This run uses the IHP SG13G2 PDK with a modified .lib file. The gates' delay, capacitance and power values were changed, so the results differ from those of the original IHP SG13G2. The other PDK files (.lef, .gds, wire RC) are unchanged.

==> config.mk <==
export PLATFORM = ihp-sg13g2
export DESIGN_NAME = top_entity
export DESIGN_NICKNAME = d
export VERILOG_FILES = /design/src/rtl/top_entity_pkg.sv /design/src/rtl/top_entity_event_queue.sv /design/src/rtl/top_entity.sv
export SDC_FILE = /design/constraint.sdc
export NUM_CORES = 1
export LEC_CHECK = 0
export BUFFER_PORTS_ARGS = -buffer_cell sg13g2_buf_2
export CORE_MARGIN = 20
export CORE_UTILIZATION = 39
export CTS_BUF_LIST = sg13g2_buf_4
export CTS_CLUSTER_SIZE = 8
export DETAILED_ROUTE_END_ITERATION = 16
export LIB_FILES = /design/modified/sg13g2_stdcell_typ_1p20V_25C.lib
export PLACE_DENSITY_LB_ADDON = 0.2
export REMOVE_ABC_BUFFERS = 1
export SYNTH_ARGS = -nofsm -noshare
export SYNTH_HDL_FRONTEND = slang
export SYNTH_HIERARCHICAL = 1
export SYNTH_SLANG_ARGS = --single-unit
export TNS_END_PERCENT = 1
==> constraint.sdc <==
create_clock -name clk -period 5.4 [get_ports clk]
set_clock_uncertainty 0.1 [all_clocks]
set_input_delay 0.27 -clock clk [delete_from_list [all_inputs] [get_ports clk]]
set_output_delay 0.27 -clock clk [all_outputs]
set_load 0.05 [all_outputs]
==> src/rtl/top_entity_pkg.sv <==
// top_entity_pkg: shared types and defaults for the top_entity stream monitor.
//   DATA_W          - stream value width (64-bit two's complement)
//   DefQueueDepth   - default event-queue depth
//   DefPeriodCycles - default clock cycles between periodic ticks
//   q_entry_t       - one queue slot: {has_event, data, has_tick}
package top_entity_pkg;

  localparam int unsigned DATA_W          = 64;
  localparam int unsigned DefQueueDepth   = 4;
  localparam int unsigned DefPeriodCycles = 500;

  typedef struct packed {
    logic              has_event;
    logic [DATA_W-1:0] data;
    logic              has_tick;
  } q_entry_t;

endpackage

==> src/rtl/top_entity_event_queue.sv <==
// event_queue: FIFO of monitor slots with synchronous active-high reset.
// Optional build macro TOPENTITY_DROP_OLDEST_EN: a push into a full queue (without a
// simultaneous pop) evicts the oldest entry instead of being refused.
// Ports:
//   clk, rst    - clock, synchronous active-high reset
//   push, wdata - push request and entry to store
//   pop         - pop request (ignored when empty)
//   rdata       - head entry (valid when not empty)
//   empty       - queue holds no entries
//   push_valid  - this cycle's push is stored
module event_queue
  import top_entity_pkg::*;
#(
  parameter int unsigned Depth = DefQueueDepth
) (
  input  logic     clk,
  input  logic     rst,
  input  logic     push,
  input  q_entry_t wdata,
  input  logic     pop,
  output q_entry_t rdata,
  output logic     empty,
  output logic     push_valid
);

  localparam int unsigned PtrW = (Depth > 1) ? $clog2(Depth) : 1;
  localparam int unsigned CntW = $clog2(Depth + 1);

  q_entry_t        mem_q [Depth];
  logic [PtrW-1:0] rd_ptr_q, rd_ptr_d;
  logic [PtrW-1:0] wr_ptr_q, wr_ptr_d;
  logic [CntW-1:0] count_q, count_d;
  logic            full, do_pop, do_push, drop;

  function automatic logic [PtrW-1:0] ptr_inc(input logic [PtrW-1:0] p);
    return (p == PtrW'(Depth - 1)) ? '0 : p + PtrW'(1);
  endfunction

  always_comb begin
    full   = (count_q == CntW'(Depth));
    empty  = (count_q == '0);
    do_pop = pop & ~empty;
`ifdef TOPENTITY_DROP_OLDEST_EN
    do_push = push;
    // Full and nothing leaving: overwrite the oldest slot and advance the head past it.
    drop    = push & full & ~do_pop;
`else
    do_push = push & (~full | do_pop);
    drop    = 1'b0;
`endif
    push_valid = do_push;
    rdata      = mem_q[rd_ptr_q];
    rd_ptr_d   = (do_pop | drop) ? ptr_inc(rd_ptr_q) : rd_ptr_q;
    wr_ptr_d   = do_push ? ptr_inc(wr_ptr_q) : wr_ptr_q;
    count_d    = count_q;
    if (do_push && !(do_pop || drop)) begin
      count_d = count_q + CntW'(1);
    end else if (!do_push && do_pop) begin
      count_d = count_q - CntW'(1);
    end
  end

  always_ff @(posedge clk) begin
    if (rst) begin
      rd_ptr_q <= '0;
      wr_ptr_q <= '0;
      count_q  <= '0;
    end else begin
      rd_ptr_q <= rd_ptr_d;
      wr_ptr_q <= wr_ptr_d;
      count_q  <= count_d;
    end
  end

  // Storage needs no reset: pointers and count define what is live.
  always_ff @(posedge clk) begin
    if (do_push) begin
      mem_q[wr_ptr_q] <= wdata;
    end
  end

endmodule

==> src/rtl/top_entity.sv <==
// top_entity: stream monitor with event input in0, event output out0 = in0 + out1.hold(0)
// and periodic output out1 = out0.hold(0) + 1. Events and ticks are queued as slots and run
// through pop -> stage 1 (out0) -> stage 2 (out1) -> presentation, one slot per 3 cycles.
// Optional build macro TOPENTITY_DROP_OLDEST_EN selects drop-oldest on a full queue.
// Ports:
//   clk, rst, en                - clock, synchronous active-high reset, global enable
//   input_0, new_input_0        - input value and event strobe
//   output_0/_1, *_aktv         - held stream values and one-cycle "evaluated" flags
//   q_push, q_push_valid        - push requested / accepted
//   q_pop, q_pop_valid          - pop requested / popped entry valid
//   enable_in0/out0/out1        - per-stream evaluation strobes
module top_entity
  import top_entity_pkg::*;
#(
  parameter int unsigned QUEUE_DEPTH   = DefQueueDepth,
  parameter int unsigned PERIOD_CYCLES = DefPeriodCycles
) (
  input  logic                     clk,
  input  logic                     rst,
  input  logic                     en,
  input  logic signed [DATA_W-1:0] input_0,
  input  logic                     new_input_0,
  output logic signed [DATA_W-1:0] output_0,
  output logic                     output_0_aktv,
  output logic signed [DATA_W-1:0] output_1,
  output logic                     output_1_aktv,
  output logic                     q_push,
  output logic                     q_pop,
  output logic                     q_push_valid,
  output logic                     q_pop_valid,
  output logic                     enable_in0,
  output logic                     enable_out0,
  output logic                     enable_out1
);

  localparam int unsigned TickW = (PERIOD_CYCLES > 1) ? $clog2(PERIOD_CYCLES) : 1;

  logic                     act, tick, q_empty, pipe_empty;
  logic [TickW-1:0]         tick_cnt_q, tick_cnt_d;
  q_entry_t                 push_entry, head;
  q_entry_t                 s1_q, s1_d;
  logic                     s1_valid_q, s1_valid_d;
  // Every slot carries at least one flag, so stages 2/3 need no separate valid bit.
  logic                     s2_event_q, s2_event_d, s2_tick_q, s2_tick_d;
  logic                     s3_event_q, s3_event_d, s3_tick_q, s3_tick_d;
  logic signed [DATA_W-1:0] out0_q, out0_d, out1_q, out1_d;

  event_queue #(
    .Depth(QUEUE_DEPTH)
  ) u_queue (
    .clk       (clk),
    .rst       (rst),
    .push      (q_push),
    .wdata     (push_entry),
    .pop       (q_pop),
    .rdata     (head),
    .empty     (q_empty),
    .push_valid(q_push_valid)
  );

  always_comb begin
    act        = en & ~rst;
    tick       = (tick_cnt_q == TickW'(PERIOD_CYCLES - 1));
    q_push     = act & (new_input_0 | tick);
    push_entry = '{has_event: new_input_0, data: input_0, has_tick: tick};
    pipe_empty = ~s1_valid_q & ~(s2_event_q | s2_tick_q);
    q_pop      = act & ~q_empty & pipe_empty;
    q_pop_valid = q_pop;

    tick_cnt_d = tick ? '0 : tick_cnt_q + TickW'(1);
    s1_valid_d = q_pop;
    s1_d       = head;
    s2_event_d = s1_valid_q & s1_q.has_event;
    s2_tick_d  = s1_valid_q & s1_q.has_tick;
    s3_event_d = s2_event_q;
    s3_tick_d  = s2_tick_q;

    // in0 itself has no reader beyond out0, so it is consumed straight from the slot.
    out0_d = out0_q;
    if (s1_valid_q && s1_q.has_event) begin
      out0_d = s1_q.data + out1_q;
    end
    // Stage 2 sees the out0 written by stage 1 of the same slot.
    out1_d = out1_q;
    if (s2_tick_q) begin
      out1_d = out0_q + DATA_W'(1);
    end
  end

  always_ff @(posedge clk) begin
    if (rst) begin
      tick_cnt_q <= '0;
      s1_q       <= '0;
      s1_valid_q <= 1'b0;
      s2_event_q <= 1'b0;
      s2_tick_q  <= 1'b0;
      s3_event_q <= 1'b0;
      s3_tick_q  <= 1'b0;
      out0_q     <= '0;
      out1_q     <= '0;
    end else if (en) begin
      tick_cnt_q <= tick_cnt_d;
      s1_q       <= s1_d;
      s1_valid_q <= s1_valid_d;
      s2_event_q <= s2_event_d;
      s2_tick_q  <= s2_tick_d;
      s3_event_q <= s3_event_d;
      s3_tick_q  <= s3_tick_d;
      out0_q     <= out0_d;
      out1_q     <= out1_d;
    end
  end

  always_comb begin
    enable_in0    = act & s1_valid_q & s1_q.has_event;
    enable_out0   = enable_in0;
    enable_out1   = act & s2_tick_q;
    output_0_aktv = act & s3_event_q;
    output_1_aktv = act & s3_tick_q;
    output_0      = out0_q;
    output_1      = out1_q;
  end

endmodule

==> ihp-sg13g2_excerpts/config.mk <==
# Some lines of ihp-sg13g2/config.mk
# The design's config.mk overrides what is set with ?=.
export DONT_USE_CELLS += \
sg13g2_lgcp_1 \
sg13g2_sighold \
sg13g2_slgcp_1 \
sg13g2_dfrbp_2
export CORE_MARGIN ?= 17.5
export PLACE_DENSITY ?= 0.65
export MIN_ROUTING_LAYER    ?= Metal2
export MAX_ROUTING_LAYER    ?= Metal5
==> ihp-sg13g2_excerpts/tech.lef <==
# Some lines of ihp-sg13g2/lef/sg13g2_tech.lef
LAYER Metal1
  TYPE ROUTING ;
  DIRECTION HORIZONTAL ;
  PITCH 0.42 ;
  WIDTH 0.16 ;
END Metal1
LAYER Metal2
  TYPE ROUTING ;
  DIRECTION VERTICAL ;
  PITCH 0.48 ;
  WIDTH 0.20 ;
END Metal2
LAYER Metal3
  TYPE ROUTING ;
  DIRECTION HORIZONTAL ;
  PITCH 0.42 ;
  WIDTH 0.20 ;
END Metal3
LAYER Metal4
  TYPE ROUTING ;
  DIRECTION VERTICAL ;
  PITCH 0.48 ;
  WIDTH 0.20 ;
END Metal4
LAYER Metal5
  TYPE ROUTING ;
  DIRECTION HORIZONTAL ;
  PITCH 0.42 ;
  WIDTH 0.20 ;
END Metal5
# Some lines of ihp-sg13g2/lef/sg13g2_stdcell.lef
SITE CoreSite
  CLASS CORE ;
  SIZE 0.48 BY 3.78 ;
END CoreSite
==> ihp-sg13g2_excerpts/setRC.tcl <==
# Some lines of ihp-sg13g2/setRC.tcl
# Resistance in kohm and capacitance in pF, per um of wire. Final timing uses extracted values instead.
set_layer_rc -layer Metal2 -resistance 2.53519E-03 -capacitance 1.69121E-04
set_layer_rc -layer Metal3 -resistance 1.54329E-03 -capacitance 1.82832E-04
set_layer_rc -layer Metal4 -resistance 6.31424E-04 -capacitance 1.66454E-04
set_layer_rc -layer Metal5 -resistance 6.84051E-04 -capacitance 8.57431E-05
set_wire_rc -signal -resistance 2.07259E-03 -capacitance 1.73072E-04
set_wire_rc -clock -resistance 2.48603E-03 -capacitance 1.44812E-04
==> ihp-sg13g2_excerpts/modified/cells.lib <==
/* modified .lib (not the original values) */
/* Excerpt of the modified library that the flow read. Cells: for some kinds of gate, the type with
   the most instances after synthesis of the first run. Some cells of the worst setup path after
   layout of the first run are included. Some of that path's arcs have their delay table, with only
   the index points near the path's slews and loads. Where several tables fit an arc's edges, the
   slowest sets its delay; tables that set no delay on this path are left out. Further tables are
   examples, with their first few index points only. Everything else is left out. */
/* /design/modified/sg13g2_stdcell_typ_1p20V_25C.lib (modified) */
library (sg13g2_stdcell_typ_1p20V_25C) {
  delay_model : table_lookup;
  capacitive_load_unit (1,pf);
  leakage_power_unit : "1pW";
  time_unit : "1ns";
  voltage_unit : "1V";
  nom_voltage : 1.2;
  power_lut_template (POWER_7x7ds1) {
    variable_1 : input_transition_time;
    variable_2 : total_output_net_capacitance;
  }
  lu_table_template (TIMING_DELAY_7x7ds1) {
    variable_1 : input_net_transition;
    variable_2 : total_output_net_capacitance;
  }
  power_lut_template (passive_POWER_7x1ds1) {
    variable_1 : input_transition_time;
  }
  cell (sg13g2_a21oi_1) {
    area : 9.072;
    cell_leakage_power : 196.9;
    pin (Y) {
      direction : "output";
      function : "!((A1*A2)+B1)";
      timing () {
        related_pin : "A2";
        timing_sense : negative_unate;
        timing_type : combinational;
        cell_fall (TIMING_DELAY_7x7ds1) {
          index_1 ("0.0186, 0.0966");
          index_2 ("0.001, 0.0234");
          values ( \
            "0.0415401, 0.131331", \
            "0.0688989, 0.166804" \
          );
        }
      }
    }
    pin (A1) {
      direction : "input";
      capacitance : 0.00355643;
      rise_capacitance : 0.00352339;
      fall_capacitance : 0.00358947;
    }
    pin (A2) {
      direction : "input";
      capacitance : 0.0035984;
      rise_capacitance : 0.00365307;
      fall_capacitance : 0.00354373;
    }
    pin (B1) {
      direction : "input";
      capacitance : 0.00339638;
      rise_capacitance : 0.00347958;
      fall_capacitance : 0.00331319;
    }
  }
  cell (sg13g2_and2_1) {
    area : 9.072;
    cell_leakage_power : 126.601;
    pin (X) {
      direction : "output";
      function : "(A*B)";
    }
    pin (A) {
      direction : "input";
      capacitance : 0.0029748;
      rise_capacitance : 0.00297691;
      fall_capacitance : 0.00297267;
    }
    pin (B) {
      direction : "input";
      capacitance : 0.00296726;
      rise_capacitance : 0.00302971;
      fall_capacitance : 0.00290481;
    }
  }
  cell (sg13g2_and4_1) {
    area : 14.5152;
    pin (X) {
      direction : "output";
      function : "(A*B*C*D)";
      timing () {
        related_pin : "B";
        timing_sense : positive_unate;
        timing_type : combinational;
        cell_rise (TIMING_DELAY_7x7ds1) {
          index_1 ("0.0966, 0.174");
          index_2 ("0.001, 0.0234");
          values ( \
            "0.153905, 0.235734", \
            "0.176949, 0.26021" \
          );
        }
      }
    }
    pin (A) {
      direction : "input";
      capacitance : 0.00277263;
      rise_capacitance : 0.00275699;
      fall_capacitance : 0.00278827;
    }
    pin (B) {
      direction : "input";
      capacitance : 0.00292007;
      rise_capacitance : 0.0029604;
      fall_capacitance : 0.00287973;
    }
    pin (C) {
      direction : "input";
      capacitance : 0.00291469;
      rise_capacitance : 0.00296591;
      fall_capacitance : 0.00286347;
    }
    pin (D) {
      direction : "input";
      capacitance : 0.00292401;
      rise_capacitance : 0.00298627;
      fall_capacitance : 0.00286173;
    }
  }
  cell (sg13g2_buf_1) {
    area : 7.2576;
    cell_leakage_power : 110.317;
    pin (X) {
      direction : "output";
      function : "A";
      timing () {
        related_pin : "A";
        timing_sense : positive_unate;
        timing_type : combinational;
        cell_rise (TIMING_DELAY_7x7ds1) {
          index_1 ("0.0186, 0.0966");
          index_2 ("0.001, 0.0234, 0.039");
          values ( \
            "0.0462218, 0.107243, 0.147769", \
            "0.0771661, 0.138782, 0.179374" \
          );
        }
      }
    }
    pin (A) {
      direction : "input";
      capacitance : 0.00237656;
      rise_capacitance : 0.00240737;
      fall_capacitance : 0.00234575;
    }
  }
  cell (sg13g2_dfrbpq_1) {
    area : 48.9888;
    cell_leakage_power : 449.254;
    pin (Q) {
      direction : "output";
      function : "IQ";
      timing () {
        related_pin : "CLK";
        timing_sense : non_unate;
        timing_type : rising_edge;
        cell_rise (TIMING_DELAY_7x7ds1) {
          index_1 ("0.0186, 0.0966, 0.174");
          index_2 ("0.001, 0.0234, 0.039");
          values ( \
            "0.128176, 0.181676, 0.217195", \
            "0.158984, 0.212956, 0.24857", \
            "0.180033, 0.233905, 0.26951" \
          );
        }
      }
    }
    pin (CLK) {
      direction : "input";
      capacitance : 0.00382216;
      rise_capacitance : 0.0040977;
      fall_capacitance : 0.00350069;
      internal_power () {
        rise_power (passive_POWER_7x1ds1) {
          index_1 ("0.0186, 0.0966");
          values ( \
            "0.0101631, 0.00980766" \
          );
        }
      }
    }
    pin (D) {
      direction : "input";
      capacitance : 0.00195908;
      rise_capacitance : 0.00194515;
      fall_capacitance : 0.00197301;
    }
    pin (RESET_B) {
      direction : "input";
      capacitance : 0.00701959;
      rise_capacitance : 0.00703329;
      fall_capacitance : 0.00700816;
    }
    ff (IQ,IQN) {
      clear : "RESET_B'";
      clocked_on : "CLK";
      next_state : "D";
    }
  }
  cell (sg13g2_inv_1) {
    area : 5.4432;
    cell_leakage_power : 73.0837;
    pin (Y) {
      direction : "output";
      function : "!(A)";
      timing () {
        related_pin : "A";
        timing_sense : negative_unate;
        timing_type : combinational;
        cell_rise (TIMING_DELAY_7x7ds1) {
          index_1 ("0.0186, 0.0966, 0.174");
          index_2 ("0.001, 0.0234, 0.039");
          values ( \
            "0.0172743, 0.0713134, 0.107635", \
            "0.0334601, 0.106998, 0.144767", \
            "0.0415458, 0.135265, 0.177439" \
          );
        }
      }
    }
    pin (A) {
      direction : "input";
      capacitance : 0.00407178;
      rise_capacitance : 0.00414526;
      fall_capacitance : 0.00399831;
    }
  }
  cell (sg13g2_mux2_1) {
    area : 18.144;
    cell_leakage_power : 460.654;
    pin (X) {
      direction : "output";
      function : "(!S*A0)+(S*A1)";
      timing () {
        related_pin : "A0";
        timing_sense : positive_unate;
        timing_type : combinational;
        cell_rise (TIMING_DELAY_7x7ds1) {
          index_1 ("0.0186, 0.0966, 0.174");
          index_2 ("0.001, 0.0234");
          values ( \
            "0.0482127, 0.0913093", \
            "0.0698852, 0.113185", \
            "0.0846331, 0.128478" \
          );
        }
      }
      internal_power () {
        related_pin : "S";
        rise_power (POWER_7x7ds1) {
          index_1 ("0.0186, 0.0966, 0.174");
          index_2 ("0.001, 0.0234");
          values ( \
            "0.0130705, 0.0136186", \
            "0.012939, 0.0134593", \
            "0.0128941, 0.0133124" \
          );
        }
      }
    }
    pin (A0) {
      direction : "input";
      capacitance : 0.00325324;
      rise_capacitance : 0.00330292;
      fall_capacitance : 0.00320355;
    }
    pin (A1) {
      direction : "input";
      capacitance : 0.00337499;
      rise_capacitance : 0.00342447;
      fall_capacitance : 0.00332551;
    }
    pin (S) {
      direction : "input";
      capacitance : 0.00590886;
      rise_capacitance : 0.00596301;
      fall_capacitance : 0.00585472;
    }
  }
  cell (sg13g2_nand2_1) {
    area : 7.2576;
    cell_leakage_power : 71.4961;
    pin (Y) {
      direction : "output";
      function : "!(A*B)";
      internal_power () {
        related_pin : "B";
        rise_power (POWER_7x7ds1) {
          index_1 ("0.0186, 0.0966, 0.174");
          index_2 ("0.001, 0.0234, 0.039");
          values ( \
            "0.00170715, 0.00183627, 0.00181467", \
            "0.00157364, 0.00171714, 0.00172169", \
            "0.00167546, 0.00166317, 0.00169565" \
          );
        }
      }
    }
    pin (A) {
      direction : "input";
      capacitance : 0.00308795;
      rise_capacitance : 0.00313257;
      fall_capacitance : 0.00304332;
    }
    pin (B) {
      direction : "input";
      capacitance : 0.00318659;
      rise_capacitance : 0.00331275;
      fall_capacitance : 0.00306041;
    }
  }
  cell (sg13g2_nand4_1) {
    area : 10.8864;
    pin (Y) {
      direction : "output";
      function : "!(A*B*C*D)";
      timing () {
        related_pin : "D";
        timing_sense : negative_unate;
        timing_type : combinational;
        cell_fall (TIMING_DELAY_7x7ds1) {
          index_1 ("0.0966, 0.174, 0.3294, 0.6408");
          index_2 ("0.001, 0.0234, 0.039, 0.0648, 0.108");
          values ( \
            "0.0576608, 0.153692, 0.218834, 0.326372, 0.505825", \
            "0.067045, 0.166121, 0.231549, 0.33907, 0.518768", \
            "0.0808197, 0.187628, 0.254701, 0.363014, 0.542906", \
            "0.099446, 0.22386, 0.295529, 0.408487, 0.590754" \
          );
        }
      }
    }
    pin (A) {
      direction : "input";
      capacitance : 0.003072;
      rise_capacitance : 0.00310564;
      fall_capacitance : 0.00303835;
    }
    pin (B) {
      direction : "input";
      capacitance : 0.00322106;
      rise_capacitance : 0.00332447;
      fall_capacitance : 0.00311765;
    }
    pin (C) {
      direction : "input";
      capacitance : 0.0032411;
      rise_capacitance : 0.00335811;
      fall_capacitance : 0.0031241;
    }
    pin (D) {
      direction : "input";
      capacitance : 0.00320929;
      rise_capacitance : 0.00333976;
      fall_capacitance : 0.00307884;
    }
  }
  cell (sg13g2_nor2_1) {
    area : 7.2576;
    cell_leakage_power : 126.044;
    pin (Y) {
      direction : "output";
      function : "!(A+B)";
    }
    pin (A) {
      direction : "input";
      capacitance : 0.00343597;
      rise_capacitance : 0.00340376;
      fall_capacitance : 0.00346817;
    }
    pin (B) {
      direction : "input";
      capacitance : 0.00329854;
      rise_capacitance : 0.00338183;
      fall_capacitance : 0.00321523;
    }
  }
  cell (sg13g2_nor2_2) {
    area : 10.8864;
    pin (Y) {
      direction : "output";
      function : "!(A+B)";
      timing () {
        related_pin : "B";
        timing_sense : negative_unate;
        timing_type : combinational;
        cell_rise (TIMING_DELAY_7x7ds1) {
          index_1 ("0.0966, 0.174");
          index_2 ("0.001, 0.0234");
          values ( \
            "0.0371411, 0.0959342", \
            "0.0447451, 0.116361" \
          );
        }
      }
    }
    pin (A) {
      direction : "input";
      capacitance : 0.00655775;
      rise_capacitance : 0.00650609;
      fall_capacitance : 0.00660942;
    }
    pin (B) {
      direction : "input";
      capacitance : 0.00633288;
      rise_capacitance : 0.00649877;
      fall_capacitance : 0.00616699;
    }
  }
  cell (sg13g2_o21ai_1) {
    area : 9.072;
    cell_leakage_power : 214.022;
    pin (Y) {
      direction : "output";
      function : "!((A1+A2)*B1)";
      timing () {
        related_pin : "A1";
        timing_sense : negative_unate;
        timing_type : combinational;
        cell_rise (TIMING_DELAY_7x7ds1) {
          index_1 ("0.0186, 0.0966");
          index_2 ("0.001, 0.0234");
          values ( \
            "0.043447, 0.145358", \
            "0.0619764, 0.166421" \
          );
        }
      }
    }
    pin (A1) {
      direction : "input";
      capacitance : 0.00407958;
      rise_capacitance : 0.00419166;
      fall_capacitance : 0.00396749;
    }
    pin (A2) {
      direction : "input";
      capacitance : 0.00404213;
      rise_capacitance : 0.00426832;
      fall_capacitance : 0.00381593;
    }
    pin (B1) {
      direction : "input";
      capacitance : 0.00388365;
      rise_capacitance : 0.00399254;
      fall_capacitance : 0.00377476;
    }
  }
  cell (sg13g2_or2_1) {
    area : 9.072;
    cell_leakage_power : 143.619;
    pin (X) {
      direction : "output";
      function : "(A+B)";
      timing () {
        related_pin : "A";
        timing_sense : positive_unate;
        timing_type : combinational;
        cell_rise (TIMING_DELAY_7x7ds1) {
          index_1 ("0.0186, 0.0966, 0.174");
          index_2 ("0.001, 0.0234, 0.039");
          values ( \
            "0.052421, 0.113777, 0.15417", \
            "0.0869833, 0.148826, 0.189268", \
            "0.109272, 0.171924, 0.212327" \
          );
        }
      }
    }
    pin (A) {
      direction : "input";
      capacitance : 0.00254281;
      rise_capacitance : 0.00253308;
      fall_capacitance : 0.00255254;
    }
    pin (B) {
      direction : "input";
      capacitance : 0.00236603;
      rise_capacitance : 0.00241943;
      fall_capacitance : 0.00231263;
    }
  }
  cell (sg13g2_tiehi) {
    area : 7.2576;
    cell_leakage_power : 51.6788;
    pin (L_HI) {
      direction : "output";
      function : "1";
    }
  }
  cell (sg13g2_xnor2_1) {
    area : 14.5152;
    cell_leakage_power : 243.459;
    pin (Y) {
      direction : "output";
      function : "!(A^B)";
      timing () {
        related_pin : "B";
        timing_sense : positive_unate;
        timing_type : combinational;
        when : "A";
        cell_rise (TIMING_DELAY_7x7ds1) {
          index_1 ("0.0186, 0.0966");
          index_2 ("0.001, 0.0234");
          values ( \
            "0.0353974, 0.0701459", \
            "0.0521721, 0.0877042" \
          );
        }
      }
    }
    pin (A) {
      direction : "input";
      capacitance : 0.0069148;
      rise_capacitance : 0.00695563;
      fall_capacitance : 0.00687398;
    }
    pin (B) {
      direction : "input";
      capacitance : 0.00625862;
      rise_capacitance : 0.00628482;
      fall_capacitance : 0.00623242;
    }
  }
}
# results with the modified .lib
**After elaboration in Yosys (flattened, before gate mapping)**

Memories as Yosys holds them, arrays and structs flattened. A register that Yosys moved wholly into a read port is not among the register bits.
Index checks and enable logic that the tools add are counted.

- Add/subtract/negate cells: 7
- Eq/ne operators: 4
- Multiplexer cells: 7
- Bitwise operators: 22
- Reductions and logical operators: 9

Operator list:

| operator | count |
|---|---|
| $add A64 B2 Y64 const B | 1 |
| $add A64 B64 Y64 | 1 |
| $and A1 B1 Y1 | 14 |
| $add A9 B1 Y9 const B | 1 |
| $eq A9 B9 Y1 const B | 1 |
| $mux W9 | 1 |
| $mux W3 | 2 |
| $not A1 Y1 | 5 |
| $add A2 B1 Y2 const B | 2 |
| $eq A2 B2 Y1 const B | 2 |
| $mux W2 | 2 |
| $reduce_and A2 Y1 | 2 |
| $add A3 B1 Y3 const B | 1 |
| $eq A3 B3 Y1 const B | 1 |
| $logic_and A1 B1 Y1 | 3 |
| $logic_not A3 Y1 | 1 |
| $or A1 B1 Y1 | 3 |
| $sub A3 B1 Y3 const B | 1 |
| $logic_not A1 Y1 | 2 |
| $mux W1 | 2 |
| $reduce_bool A2 Y1 | 1 |

- Register bits: 149
- RAM bits: 264
- Output and inout port bits: 137
- Memories: 1

Memories:

| memory | words | bits a word | rd ports | clocked after memory_dff | write ports | line | text |
|---|---|---|---|---|---|---|---|
| u_queue.mem_q | 4 | 66 | 1 | 1 | 1 | top_entity_event_queue.sv:29 | `q_entry_t mem_q [Depth];` |

**Depth between registers and ports, before layout**

Gate-level depths: netlist of the first run.

- Word-level depth: 11
- Mapped depth: 20
- Depth with buffers taken out: 15

**Modules after synthesis**

The synthesis of the first run kept the hierarchy.

Modules (own cells, without submodules):

| module | instances | cells an instance | area an instance (um^2) | sequential area each (um^2) |
|---|---|---|---|---|
| top_entity | 1 | 1852 | 25028.8 | 10189.7 |
| event_queue | 1 | 704 | 22504.0 | 13373.9 |

**Worst setup path before layout of the first run**

No wires, ideal clock.

- Path kind: flip-flop to flip-flop
- Start point: reg out0_q[2] (netlist: output_0[2])
- End point: reg out1_q[57] (netlist: output_1[57])
- Setup time: 101 ps
- Arrival: 2106 ps
- Required time: 5199 ps
- Path slack: 3093 ps
- Stages on the path, launching flop included: 21
- Path buffers: 5
- Period minus slack after synthesis: 2307 ps
- Cell sequence: dfrbpq_1 > buf_8 > and4_1 > buf_2 > nand4_1 > nor4_2 > nand4_1 > nor4_2 > nand4_1 > nor4_2 > nand4_1 > buf_4 > nor4_2 > nand4_1 > buf_4 > or2_1 > buf_4 > nor3_1 > xor2_1 > inv_1 > a21oi_1

- Word-level cells in the longest chain between the ends: 1

Ends and longest elaborated chain:

| what | line | text |
|---|---|---|
| start, declared | top_entity.sv:46 | `logic signed [DATA_W-1:0] out0_q, out0_d, out1_q, out1_d;` |
| start signal, assigned | top_entity.sv:109 | `out0_q <= out0_d;` |
| $add A64 B2 Y64 | top_entity.sv:86 | `out1_d = out0_q + DATA_W'(1);` |
| end signal, assigned | top_entity.sv:110 | `out1_q <= out1_d;` |
| end, declared | top_entity.sv:46 |  |

Every way passes these cells.
A chain may end at the register's enable or synchronous reset.

**Final worst setup path of the first run**

- Start point: reg out0_q[1] (netlist: output_0[1])
- End point: reg out1_q[63] (netlist: output_1[63])

Same word-level chain as after synthesis.

**The excerpt's cells in the synthesized netlist of the first run**

Instances and area:

| library cell | count | area (um^2) |
|---|---|---|
| dfrbpq_1 | 481 | 23563.6 |
| nand2_1 | 293 | 2126.5 |
| mux2_1 | 264 | 4790.0 |
| buf_1 | 246 | 1785.4 |
| nor2_1 | 229 | 1662.0 |
| a21oi_1 | 203 | 1841.6 |
| xnor2_1 | 124 | 1799.9 |
| o21ai_1 | 124 | 1124.9 |
| inv_1 | 69 | 375.6 |
| and2_1 | 27 | 244.9 |
| or2_1 | 24 | 217.7 |
| nand4_1 | 22 | 239.5 |
| and4_1 | 7 | 101.6 |
| nor2_2 | 2 | 21.8 |
| tiehi | 2 | 14.5 |
| other types (21) | 439 | 7623.2 |
| all cells | 2556 | 47532.8 |

**Worst setup path after layout of the first run, arc by arc**

With extracted wires. A load is pins plus wire; the timer also models wire resistance, so a delay can differ from the table's value at that load.

- Path kind: flip-flop to flip-flop
- Launch clock arrival: 0.4847 ns

Arc by arc:

| library cell | timing arc | edges | input wire delay (ns) | input transition (ns) | load capacitance (pF) | cell delay (ns) | arrival at the output (ns) |
|---|---|---|---|---|---|---|---|
| dfrbpq_1 | CLK->Q | rise->rise | 0.0000 | 0.0426 | 0.0351 | 0.2178 | 0.7025 |
| and4_1 | B->X | rise->rise | 0.0001 | 0.1209 | 0.0223 | 0.2393 | 0.9419 |
| nand4_1 | D->Y | rise->fall | 0.0002 | 0.1119 | 0.0314 | 0.1890 | 1.1310 |
| nor4_2 | D->Y | fall->rise | 0.0010 | 0.1928 | 0.0174 | 0.1529 | 1.2849 |
| nand4_1 | D->Y | rise->fall | 0.0002 | 0.1537 | 0.0241 | 0.1656 | 1.4507 |
| nor4_2 | D->Y | fall->rise | 0.0004 | 0.1529 | 0.0246 | 0.1772 | 1.6283 |
| nand4_1 | D->Y | rise->fall | 0.0008 | 0.1894 | 0.0241 | 0.1711 | 1.8002 |
| nor4_2 | D->Y | fall->rise | 0.0005 | 0.1540 | 0.0191 | 0.1532 | 1.9538 |
| nand4_1 | D->Y | rise->fall | 0.0003 | 0.1595 | 0.0233 | 0.1631 | 2.1172 |
| nor4_2 | D->Y | fall->rise | 0.0002 | 0.1495 | 0.0125 | 0.1226 | 2.2400 |
| nand4_1 | D->Y | rise->fall | 0.0002 | 0.1238 | 0.0843 | 0.4088 | 2.6490 |
| nor4_2 | D->Y | fall->rise | 0.0060 | 0.4887 | 0.0290 | 0.2623 | 2.9173 |
| nand4_1 | D->Y | rise->fall | 0.0008 | 0.2488 | 0.0145 | 0.1356 | 3.0538 |
| nor2_2 | B->Y | fall->rise | 0.0002 | 0.1050 | 0.0076 | 0.0557 | 3.1096 |
| xnor2_1 | B->Y | rise->rise | 0.0001 | 0.0446 | 0.0044 | 0.0463 | 3.1560 |
| a21oi_1 | A2->Y | rise->fall | 0.0000 | 0.0359 | 0.0039 | 0.0594 | 3.2154 |

- Arrival: 3.2154 ns
- Required time: 5.6821 ns
- Path slack: 2.4666 ns

# results with the modified .lib
==> results of run 1 <==
-- flip-flops by register name (all words and copies together) (netlist names), 2 cells and up, named ones only --
register,flops
output_0,64
output_1,64
s1_q,66
tick_cnt_q,9
u_queue/count_q,3
u_queue/mem_q,264
u_queue/rd_ptr_q,2
u_queue/wr_ptr_q,2
-- area by class of cell --
class,count,share of cell area [%]
Sequential cell,481,43.1
Multi-Input combinational cell,1704,37.2
Timing Repair Buffer,435,7.57
Tie cell,481,6.39
Clock buffer,179,4.76
Inverter,69,0.688
Clock inverter,16,0.213
-- per-stage QoR --
step	cell area [um^2]	utilization [%]
3_3_place_gp	50800	42.4
4_1_cts	54600	45.6
2_1_floorplan	47800	-
6_report	54600	45.6
3_5_place_dp	50800	42.4
5_1_grt	54600	45.6
-- cell families after synthesis --
logic type             after synthesis
AND/OR/NAND/NOR                    790
flip-flops                         481
multiplexers                       330
buffers and inverters              369
other                                2
XOR/XNOR                           195
AO/OA/AOI/OAI                      389
-- cell usage in the layout (no fill, tap or decap) --
cell type      count
a21o_1            26
a21oi_1          203
a221oi_1          13
a22oi_1           23
and2_1            27
and3_1             9
and4_1             7
buf_1            163
buf_2            205
buf_4            179
dfrbpq_1         481
dlygate4sd3_1     67
inv_1             69
inv_2             16
mux2_1           264
mux4_1            66
nand2_1          293
nand2b_1          21
nand3_1           42
nand3b_1           5
nand4_1           22
nor2_1           229
nor2_2             2
nor2b_1           22
nor2b_2            1
nor3_1            66
nor3_2             4
nor4_1             7
nor4_2             5
o21ai_1          124
or2_1             24
or3_1              3
or4_1              1
tiehi            481
xnor2_1          124
xor2_1            71
-- final timing paths --
path	start	endpoint	slack, ns	cells past startpoint
worst min register to register	u_queue/mem_q[3][36]	u_queue/mem_q[3][36]	0.14	1
worst max register to register	output_0[1]	output_1[63]	2.47	15
worst min-delay path	u_queue/mem_q[3][36]	u_queue/mem_q[3][36]	0.14	1
worst max-delay path	output_0[1]	output_1[63]	2.47	15
-- critical path, delay by kind of cell (launching register included) --
family,cells,cell delay (ns)
AOI/OAI and AO/OA,1,0.06
xor gates and xnor gates,1,0.05
DFF,1,0.22
and+or+nand+nor,13,2.40
-- power breakdown --
part	total, mW	internal (mW)	switching (mW)
registers	4.96	4.81	0.149
logic	0.684	0.411	0.273
clock network	2.12	0.990	1.12
-- metal layers --
layer | part of all wire [%] | vias to the layer above
Metal3 | 46 | 239
Metal1 | - | 10100
Metal2 | 52 | 8456
Metal4 | 1.6 | 0
Metal5 | 0 | -
-- repair_timing --
| action | CTS | global route |
|---|---|---|
| hold endpoints to repair | 266 | 0 |
| hold buffers | 67 | 0 |
| setup buffers | 0 | 0 |
==> results.yml, run 1 <==
status:
  outcome: "finished, violations left"
  failed_checks: "max-fanout violations"
synth:
  synthDistinctLibCells: 36
  synth_compound_area_share_pct: 7.86
  netlist_top_cells_count: "481 x dfrbpq_1, 293 x nand2_1, 264 x mux2_1"
  combinational_family_with_the_most_area_after_synthesis: "multiplexers"
  yosysTopAreaCell: "dfrbpq_1"
  postSynthCellCount: 2556
  synth-warning-count: 4
  syn_avg_cell_area_um2: 18.6
  yosys.area_share.xor_xnor_pct: 5.95
  seq_area_frac_synth_pct: 49.6
  synth-simple-area-share_pct: 13.6
  ys_seq_elements: 481
  post-synth-top-area-fraction_pct: 49.6
  post_synth_mux_area_share_pct: 15.4
  synth_area_leaders: "dfrbpq_1 50%, mux2_1 10%, mux4_1 5.3%, nand2_1 4.5%, a21oi_1 3.9%"
  ys.flop_type: "dfrbpq_1"
  most_common_cell_in_the_netlist: "dfrbpq_1"
  syn_area_um2: 47500
grt:
  global_route.usage.metal2_pct: 18.9
  grt_first_pass_wirelength_mm: 143
  vias_in_the_first_global_route: 19900
  grt_overflow_total: 0
  grt_antenna_before_repair: 0
  grt_start_max_net_pins: 17
  groute.layer.metal4.usage_pct: 0.0605
  grt_use_metal3_pct: 13.6
  globalRouteTotalUtil_pct: 8.00
  globalRoute.busiestLayer: "Metal2"
timing:
  finalWorstPathRequiredPeriod_ns: 2.93
  grt_setup_unrepaired: "false"
  worst_slack_ns: 2.47
  timing.slew.headroom_pct: 80.5
  worst_hold_slack_ns: 0.140
  tns_ns: 0
  tightestPinTransition_ns: 0.489
  hold_viol_final: 0
  achievable-frequency_mhz: 341
  post-route-period-util_pct: 54.3
  setup_viol: 0
  max_fanout_violation_count: 1
  report.final.slew_viol_count: 0
drt:
  metal4RoutedLength_mm: 1.49
  sum_of_routed_wire_length_over_all_layers_mm: 94.2
  drc_errors: 0
  drt-pass1-iter-count: 4
  metal3_wirelength_mm: 43.8
  routed_wire_length_per_instance_um: 28.0
  route.detailed.vias_per_inst: 5.59
  metal2Wirelength_mm: 48.9
  num_vias: 18800
  routed_antenna_nets: 0
  drt-initial-drc-count: 759
cts:
  cts.sink_count: 481
  cts_clk_pin_slew_worst_paths_ns: 0.04
  cts_resized: 0
  cts-root-buf: "buf_4"
  cts_inserted_buffers: 116
  clkLatencyLatePin_ns: 0.50
  htreeDepth: 4
  tritoncts: "done"
  max-clock-path-buffers: 3
worst_setup_path:
  crit_path_cell_trace: "and4_1, nand4_1, nor4_2, nand4_1, nor4_2, nand4_1, nor4_2, nand4_1, nor4_2, nand4_1, nor4_2, nand4_1, nor2_2, xnor2_1, a21oi_1"
  critical_path.endpoint_type: "flip-flop"
  worstPathRequired_ns: 5.68
  cp.arrival_ns: 3.22
  critical_path.most_common_cell: "nand4_1"
  cp_slowest_cell: "nand4_1"
  cpPeakStageDelay_ns: 0.41
  cp_max_fo: 8
  timing.setup.critical_path_class: "flip-flop to flip-flop"
  startpoint_type: "flip-flop"
place:
  post_detail_place_hpwl_mm: 74.0
  globalplace.congestion: 0.513
  numPlacedInstances: 3103
  port_buffers: 204
  pre_cts_slack_ns: 2.45
pwr:
  totalPowerFinal_mw: 7.76
  leakagePower_nw: 4030
  ir_worst_vdd_mv: 5.20
  power_density_nw_per_um2: 142
floorplanning:
  initial_utilization_pct: 39.7
  rows: 91
  core-area_um2: 120000
  io-pin-count: 205
  nWellTaps: 0
  die-area_um2: 151000
  die-width_um: 389
  fp.dieH_um: 389
finish:
  layout-area-overhead-vs-synth_pct: 14.9
  multi_input_area_um2: 20300
  final_nets: 3356
  number_of_fillers_in_the_final_layout: 7086
  share_of_final_layout_standard_cells_stronger_than_drive_strength_1_pct: 12.2
  n_antenna_cell: 0
  footprint_of_the_flip_flops_and_latches_um2: 23600
  finish.cell_count_without_fillers: 3365
worst_hold_path:
  timing.hold.worst.class: "flip-flop to flip-flop"
run:
  drv.max_cap_violation_count: 0
(Power assumes the default switching activity.)
==> inputs of run 2 (changes only) <==
- ABC_AREA: default -> 1
- clock period: 5.4 -> 3 ns (I/O delays scaled with it)
# results with the modified .lib
==> results.yml, run 2 <==
place:
  post_detail_place_hpwl_mm: 79.8
  globalplace.congestion: 0.503
  port_buffers: 204
  place_area_um2: 52100
synth:
  most_common_cell_in_the_netlist: "o21ai_1"
  synth-warning-count: 4
  netlist_top_cells_count: "745 x o21ai_1, 534 x nand2_1, 510 x inv_1"
  synthDistinctLibCells: 33
  ys_seq_elements: 481
  synth_area_leaders: "dfrbpq_1 49%, o21ai_1 14%, nand2_1 8.1%, inv_1 5.8%, a21oi_1 3.5%"
  syn_avg_cell_area_um2: 14.7
  post-synth-top-area-fraction_pct: 49.2
  synth_compound_area_share_pct: 19.7
  seq_area_frac_synth_pct: 49.2
  combinational_family_with_the_most_area_after_synthesis: "compound AO/OA/AOI/OAI gates"
  post_synth_mux_area_share_pct: 0
  yosys.area_share.xor_xnor_pct: 3.76
  ys.flop_type: "dfrbpq_1"
  syn_area_um2: 47900
  yosysTopAreaCell: "dfrbpq_1"
  postSynthCellCount: 3267
  synth-simple-area-share_pct: 15.4
grt:
  grt_overflow_total: 0
  grt_first_pass_wirelength_mm: 153
  vias_in_the_first_global_route: 22900
  globalRouteTotalUtil_pct: 8.51
  grt_start_max_net_pins: 17
  grt_antenna_before_repair: 0
drt:
  num_vias: 22200
  drc_errors: 0
  sum_of_routed_wire_length_over_all_layers_mm: 101
  drt-initial-drc-count: 914
  routed_wire_length_per_instance_um: 23.8
  routed_antenna_nets: 0
  route.detailed.vias_per_inst: 5.21
  drt-pass1-iter-count: 4
floorplanning:
  die-width_um: 390
  fp.dieH_um: 390
  die-area_um2: 152000
  core-area_um2: 120000
  nWellTaps: 0
  rows: 91
  io-pin-count: 205
  initial_utilization_pct: 39.8
finish:
  final_cell_area_um2: 55900
  number_of_fillers_in_the_final_layout: 7542
  layout-area-overhead-vs-synth_pct: 16.7
  layout.cells.most_common: "o21ai_1"
  fin_util_pct: 46.4
  largest_register_ff_count: 264
  mostFrequentLayoutCells: "745 x o21ai_1, 534 x nand2_1, 510 x inv_1"
  n_antenna_cell: 0
  top_regs: "u_queue/mem_q (264), s1_q (66)"
  share_of_final_layout_standard_cells_stronger_than_drive_strength_1_pct: 10.1
  final_nets: 4259
  top_register: "u_queue/mem_q"
worst_setup_path:
  cpLargestDelayFamily: "simple AND/OR/NAND/NOR gates"
  cp.arrival_ns: 2.96
  crit_path_cell_trace: "nand3_1, nor2b_2, nand2_2, nor2b_2, nand2_2, nor2_2, nand2_2, inv_2, nand4_1, nor2_2, nand3b_1, nand2b_2, nor2_2, inv_1, nor2_1, nand4_1, nor4_1, nand3_1, nor3_1, nand4_1, nor3_1, xnor2_1, o21ai_1, inv_1"
  worstPathRequired_ns: 3.31
  critical_path.endpoint_type: "flip-flop"
  cp_max_fo: 6
  startpoint_type: "flip-flop"
  timing.setup.critical_path_class: "flip-flop to flip-flop"
  cp_slowest_cell: "nor4_1"
  cpPeakStageDelay_ns: 0.36
  cp.buffers_inverters: 3
pwr:
  ir_worst_vdd_mv: 13.8
  totalPowerFinal_mw: 13.5
  power_density_nw_per_um2: 241
  leakagePower_nw: 3910
cts:
  cts.sink_count: 481
  htreeDepth: 4
  cts_resized: 0
  cts_inserted_buffers: 116
  cts_clk_pin_slew_worst_paths_ns: 0.05
  max-clock-path-buffers: 3
  hold_buffer_count_at_cts: 67
  cts-root-buf: "buf_4"
  clkLatencyLatePin_ns: 0.50
  tritoncts: "done"
  setup_repair_bufs_after_cts: 0
timing:
  post-route-period-util_pct: 88.4
  hold_viol_final: 0
  report.final.slew_viol_count: 0
  finalWorstPathRequiredPeriod_ns: 2.65
  timing.slew.headroom_pct: 70.5
  worst_hold_slack_ns: 0.101
  setup_viol: 0
  max_fanout_violation_count: 1
  grt_setup_unrepaired: "false"
  achievable-frequency_mhz: 377
  tightestPinTransition_ns: 0.739
run:
  drv.max_cap_violation_count: 0
status:
  failed_checks: "max-fanout violations"
  outcome: "finished, violations left"
worst_hold_path:
  timing.hold.worst.class: "input port to flip-flop"
[run 2: worst register-to-register path, stage delays in order (launching register included)]
cell and delay (ns):
dfrbpq_1 0.20, nand3_1 0.12, nor2b_2 0.07, nand2_2 0.04, nor2b_2 0.05, nand2_2 0.04
nor2_2 0.06, nand2_2 0.07, inv_2 0.04, nand4_1 0.08, nor2_2 0.07, nand3b_1 0.13
nand2b_2 0.09, nor2_2 0.07, inv_1 0.04, nor2_1 0.09, nand4_1 0.19, nor4_1 0.36
nand3_1 0.15, nor3_1 0.15, nand4_1 0.12, nor3_1 0.10, xnor2_1 0.04, o21ai_1 0.06
inv_1 0.03
[run 2: path summary, 6_finish.rpt]
| path | startpoint | endpoint | slack, ns | cells after the start |
|---|---|---|---|---|
| worst max-delay path | output_0[0] | output_1[63] | 0.35 | 24 |
| worst min-delay path | input_0[3] | u_queue/mem_q[0][4] | 0.10 | 4 |
| worst max register to register | output_0[0] | output_1[63] | 0.35 | 24 |
| worst min register to register | u_queue/mem_q[3][60] | u_queue/mem_q[3][60] | 0.12 | 2 |
[run 2: power breakdown]
| part | switching [mW] | internal, mW | total, mW |
|---|---|---|---|
| logic | 0.636 | 0.329 | 0.965 |
| clock network | 2.04 | 1.72 | 3.76 |
| registers | 0.197 | 8.55 | 8.74 |
| total | 2.87 | 10.6 | 13.5 |
[run 2: kinds of logic (layout without fill, tap and decap cells)]
family	after synthesis	in the layout
compound gates	1007	1007
simple gates	947	947
buf+inv	706	1217
flops	481	481
xor+xnor	124	124
other cells	2	481
[run 2: stage by stage]
stage                     TNS [ns]  setup WS, ns  instances
after floorplan             -10.85        -0.200       3554
after global placement           0         0.379       4004
after detailed placement         0         0.348       4004
after CTS                        0         0.335       4255
after global routing             0        0.0800       4257
final                            0         0.347       4257
[run 2: cell type report]
type	count	area (um^2)	area share, %
inverter	514	2810	5.04
sequential	481	23600	42.2
clock buffer	173	2510	4.50
multi-input combinational	2078	18600	33.3
tie	481	3490	6.25
clock inverter	11	87.1	0.156
timing repair buffer	519	4790	8.58
[run 2: per-layer routing]
layer / track usage (%) / routed length, um / vias to the layer above
Metal3: 14.8 / 47300 / 205
Metal4: 0.0437 / 1760 / 0
Metal1: - / - / 12300
Metal5: 0 / 0 / -
Metal2: 19.7 / 52400 / 9717
==> inputs of run 3 (changes only) <==
==> constraint.sdc (replaced) <==
create_clock -name clk -period 3 [get_ports clk]
set_clock_uncertainty 0.1 [all_clocks]
set_input_delay 0.6 -clock clk [delete_from_list [all_inputs] [get_ports clk]]
set_output_delay 0.6 -clock clk [all_outputs]
set_load 0.05 [all_outputs]
# results with the modified .lib
==> results.yml, run 3 (synthesis results as in run 2) <==
status:
  outcome: "finished, violations left"
  failed_checks: "max-fanout violations"
worst_setup_path:
  timing.setup.critical_path_class: "flip-flop to flip-flop"
  cp_slowest_cell: "nor4_1"
  critical_path.endpoint_type: "flip-flop"
  cp.buffers_inverters: 3
  cp_max_fo: 6
  cpLargestDelayFamily: "simple AND/OR/NAND/NOR gates"
  worstPathRequired_ns: 3.32
  crit_path_cell_trace: "nand3_1, nor2b_2, nand2_2, nor2b_2, nand2_2, nor2_2, nand2_2, inv_2, nand4_1, nor2_2, nand3b_1, nand2b_2, nor2_2, inv_1, nor2_1, nand4_1, nor4_1, nand3_1, nor3_1, nand4_1, nor3_1, xnor2_1, o21ai_1, inv_1"
  startpoint_type: "flip-flop"
  cpPeakStageDelay_ns: 0.33
  cp.arrival_ns: 2.93
drt:
  metal2Wirelength_mm: 52.8
  routed_antenna_nets: 0
  drt-initial-drc-count: 898
  routed_wire_length_per_instance_um: 24.0
  drt-pass1-iter-count: 5
  metal3_wirelength_mm: 46.7
  metal4RoutedLength_mm: 1.27
  route.detailed.vias_per_inst: 5.24
  sum_of_routed_wire_length_over_all_layers_mm: 101
  drc_errors: 0
  num_vias: 22000
finish:
  top_regs: "u_queue/mem_q (264), s1_q (66)"
  layout-area-overhead-vs-synth_pct: 14.4
  number_of_fillers_in_the_final_layout: 7635
  multi_input_area_um2: 18600
  final_cell_area_um2: 54800
  largest_register_ff_count: 264
  final_nets: 4199
  n_antenna_cell: 0
  share_of_final_layout_standard_cells_stronger_than_drive_strength_1_pct: 10.3
  layout.cells.most_common: "o21ai_1"
  mostFrequentLayoutCells: "745 x o21ai_1, 534 x nand2_1, 510 x inv_1"
  footprint_of_the_flip_flops_and_latches_um2: 23600
  top_register: "u_queue/mem_q"
floorplanning:
  fp.dieH_um: 390
  die-width_um: 390
  initial_utilization_pct: 39.8
  io-pin-count: 205
  die-area_um2: 152000
  core-area_um2: 120000
  rows: 91
  nWellTaps: 0
timing:
  grt_setup_unrepaired: "false"
  timing.slew.headroom_pct: 82.4
  tightestPinTransition_ns: 0.441
  post-route-period-util_pct: 86.9
  report.final.slew_viol_count: 0
  achievable-frequency_mhz: 383
  hold_viol_final: 0
  max_fanout_violation_count: 1
  worst_slack_ns: 0.392
  setup_viol: 0
  finalWorstPathRequiredPeriod_ns: 2.61
  worst_hold_slack_ns: 0.119
cts:
  clkLatencyLatePin_ns: 0.51
  tritoncts: "done"
  max-clock-path-buffers: 3
  cts_clk_pin_slew_worst_paths_ns: 0.05
  setup_repair_bufs_after_cts: 0
  htreeDepth: 4
  cts_resized: 0
  hold_buffer_count_at_cts: 0
  cts-root-buf: "buf_4"
  cts_inserted_buffers: 117
  cts.sink_count: 481
place:
  post_detail_place_hpwl_mm: 80.1
  pre_cts_slack_ns: 0.348
  globalplace.congestion: 0.504
  port_buffers: 204
  place_area_um2: 52200
grt:
  groute.layer.metal4.usage_pct: 0
  global_route.usage.metal2_pct: 20.0
  globalRouteTotalUtil_pct: 8.53
  globalRoute.busiestLayer: "Metal2"
  grt_overflow_total: 0
  grt_first_pass_wirelength_mm: 154
  grt_antenna_before_repair: 1
  grt_use_metal3_pct: 14.6
  vias_in_the_first_global_route: 22600
  grt_start_max_net_pins: 17
run:
  drv.max_cap_violation_count: 0
pwr:
  power_density_nw_per_um2: 244
  leakagePower_nw: 3940
  ir_worst_vdd_mv: 7.53
worst_hold_path:
  timing.hold.worst.class: "flip-flop to flip-flop"
run 3: cell count changes in the layout (fill, tap and decap cells not counted), sizes merged:
cell         delta
buf             +6
dlygate4sd3    -69
inv             -1
run 3: power by group:
group,switching [mW],internal [mW],total (mW)
logic,0.631,0.291,0.923
clock network,2.01,1.70,3.71
registers,0.197,8.55,8.75
run 3: area by class of cell:
class,count,share of cell area [%]
Sequential cell,481,43.0
Tie cell,481,6.38
Inverter,514,5.14
Clock buffer,171,4.53
Clock inverter,10,0.133
Timing Repair Buffer,458,6.84
Multi-Input combinational cell,2078,34.0
run 3: final timing paths:
| check | cells after the start | end | from | slack [ns] |
|---|---|---|---|---|
| worst max-delay path | 24 | output_1[63] | output_0[0] | 0.39 |
| worst min-delay path | 2 | u_queue/mem_q[1][64] | u_queue/mem_q[1][64] | 0.12 |
| worst max register to register | 24 | output_1[63] | output_0[0] | 0.39 |
| worst min register to register | 2 | u_queue/mem_q[1][64] | u_queue/mem_q[1][64] | 0.12 |
run 3: stage by stage:
| step | util (%) | instances | TNS (ns) | power (mW) |
|---|---|---|---|---|
| after floorplan | - | 3554 | -64.57 | 9.46 |
| after global placement | 43.4 | 4012 | 0 | 9.75 |
| after detailed placement | 43.4 | 4012 | 0 | 9.77 |
| after CTS | 45.5 | 4193 | 0 | 13.4 |
| after global routing | 45.5 | 4193 | 0 | 13.9 |
| final | 45.5 | 4193 | 0 | 13.4 |
run 3: worst min-delay path, stage by stage, from the launching register on:
cell	delay (ns)
dfrbpq_1	0.15
nand2_1	0.02
o21ai_1	0.02
run 3: per-layer routing:
layer / up-vias / part of all wire [%]
Metal1: 12100 / -
Metal2: 9670 / 52
Metal3: 182 / 46
Metal4: 0 / 1.3
Metal5: - / 0
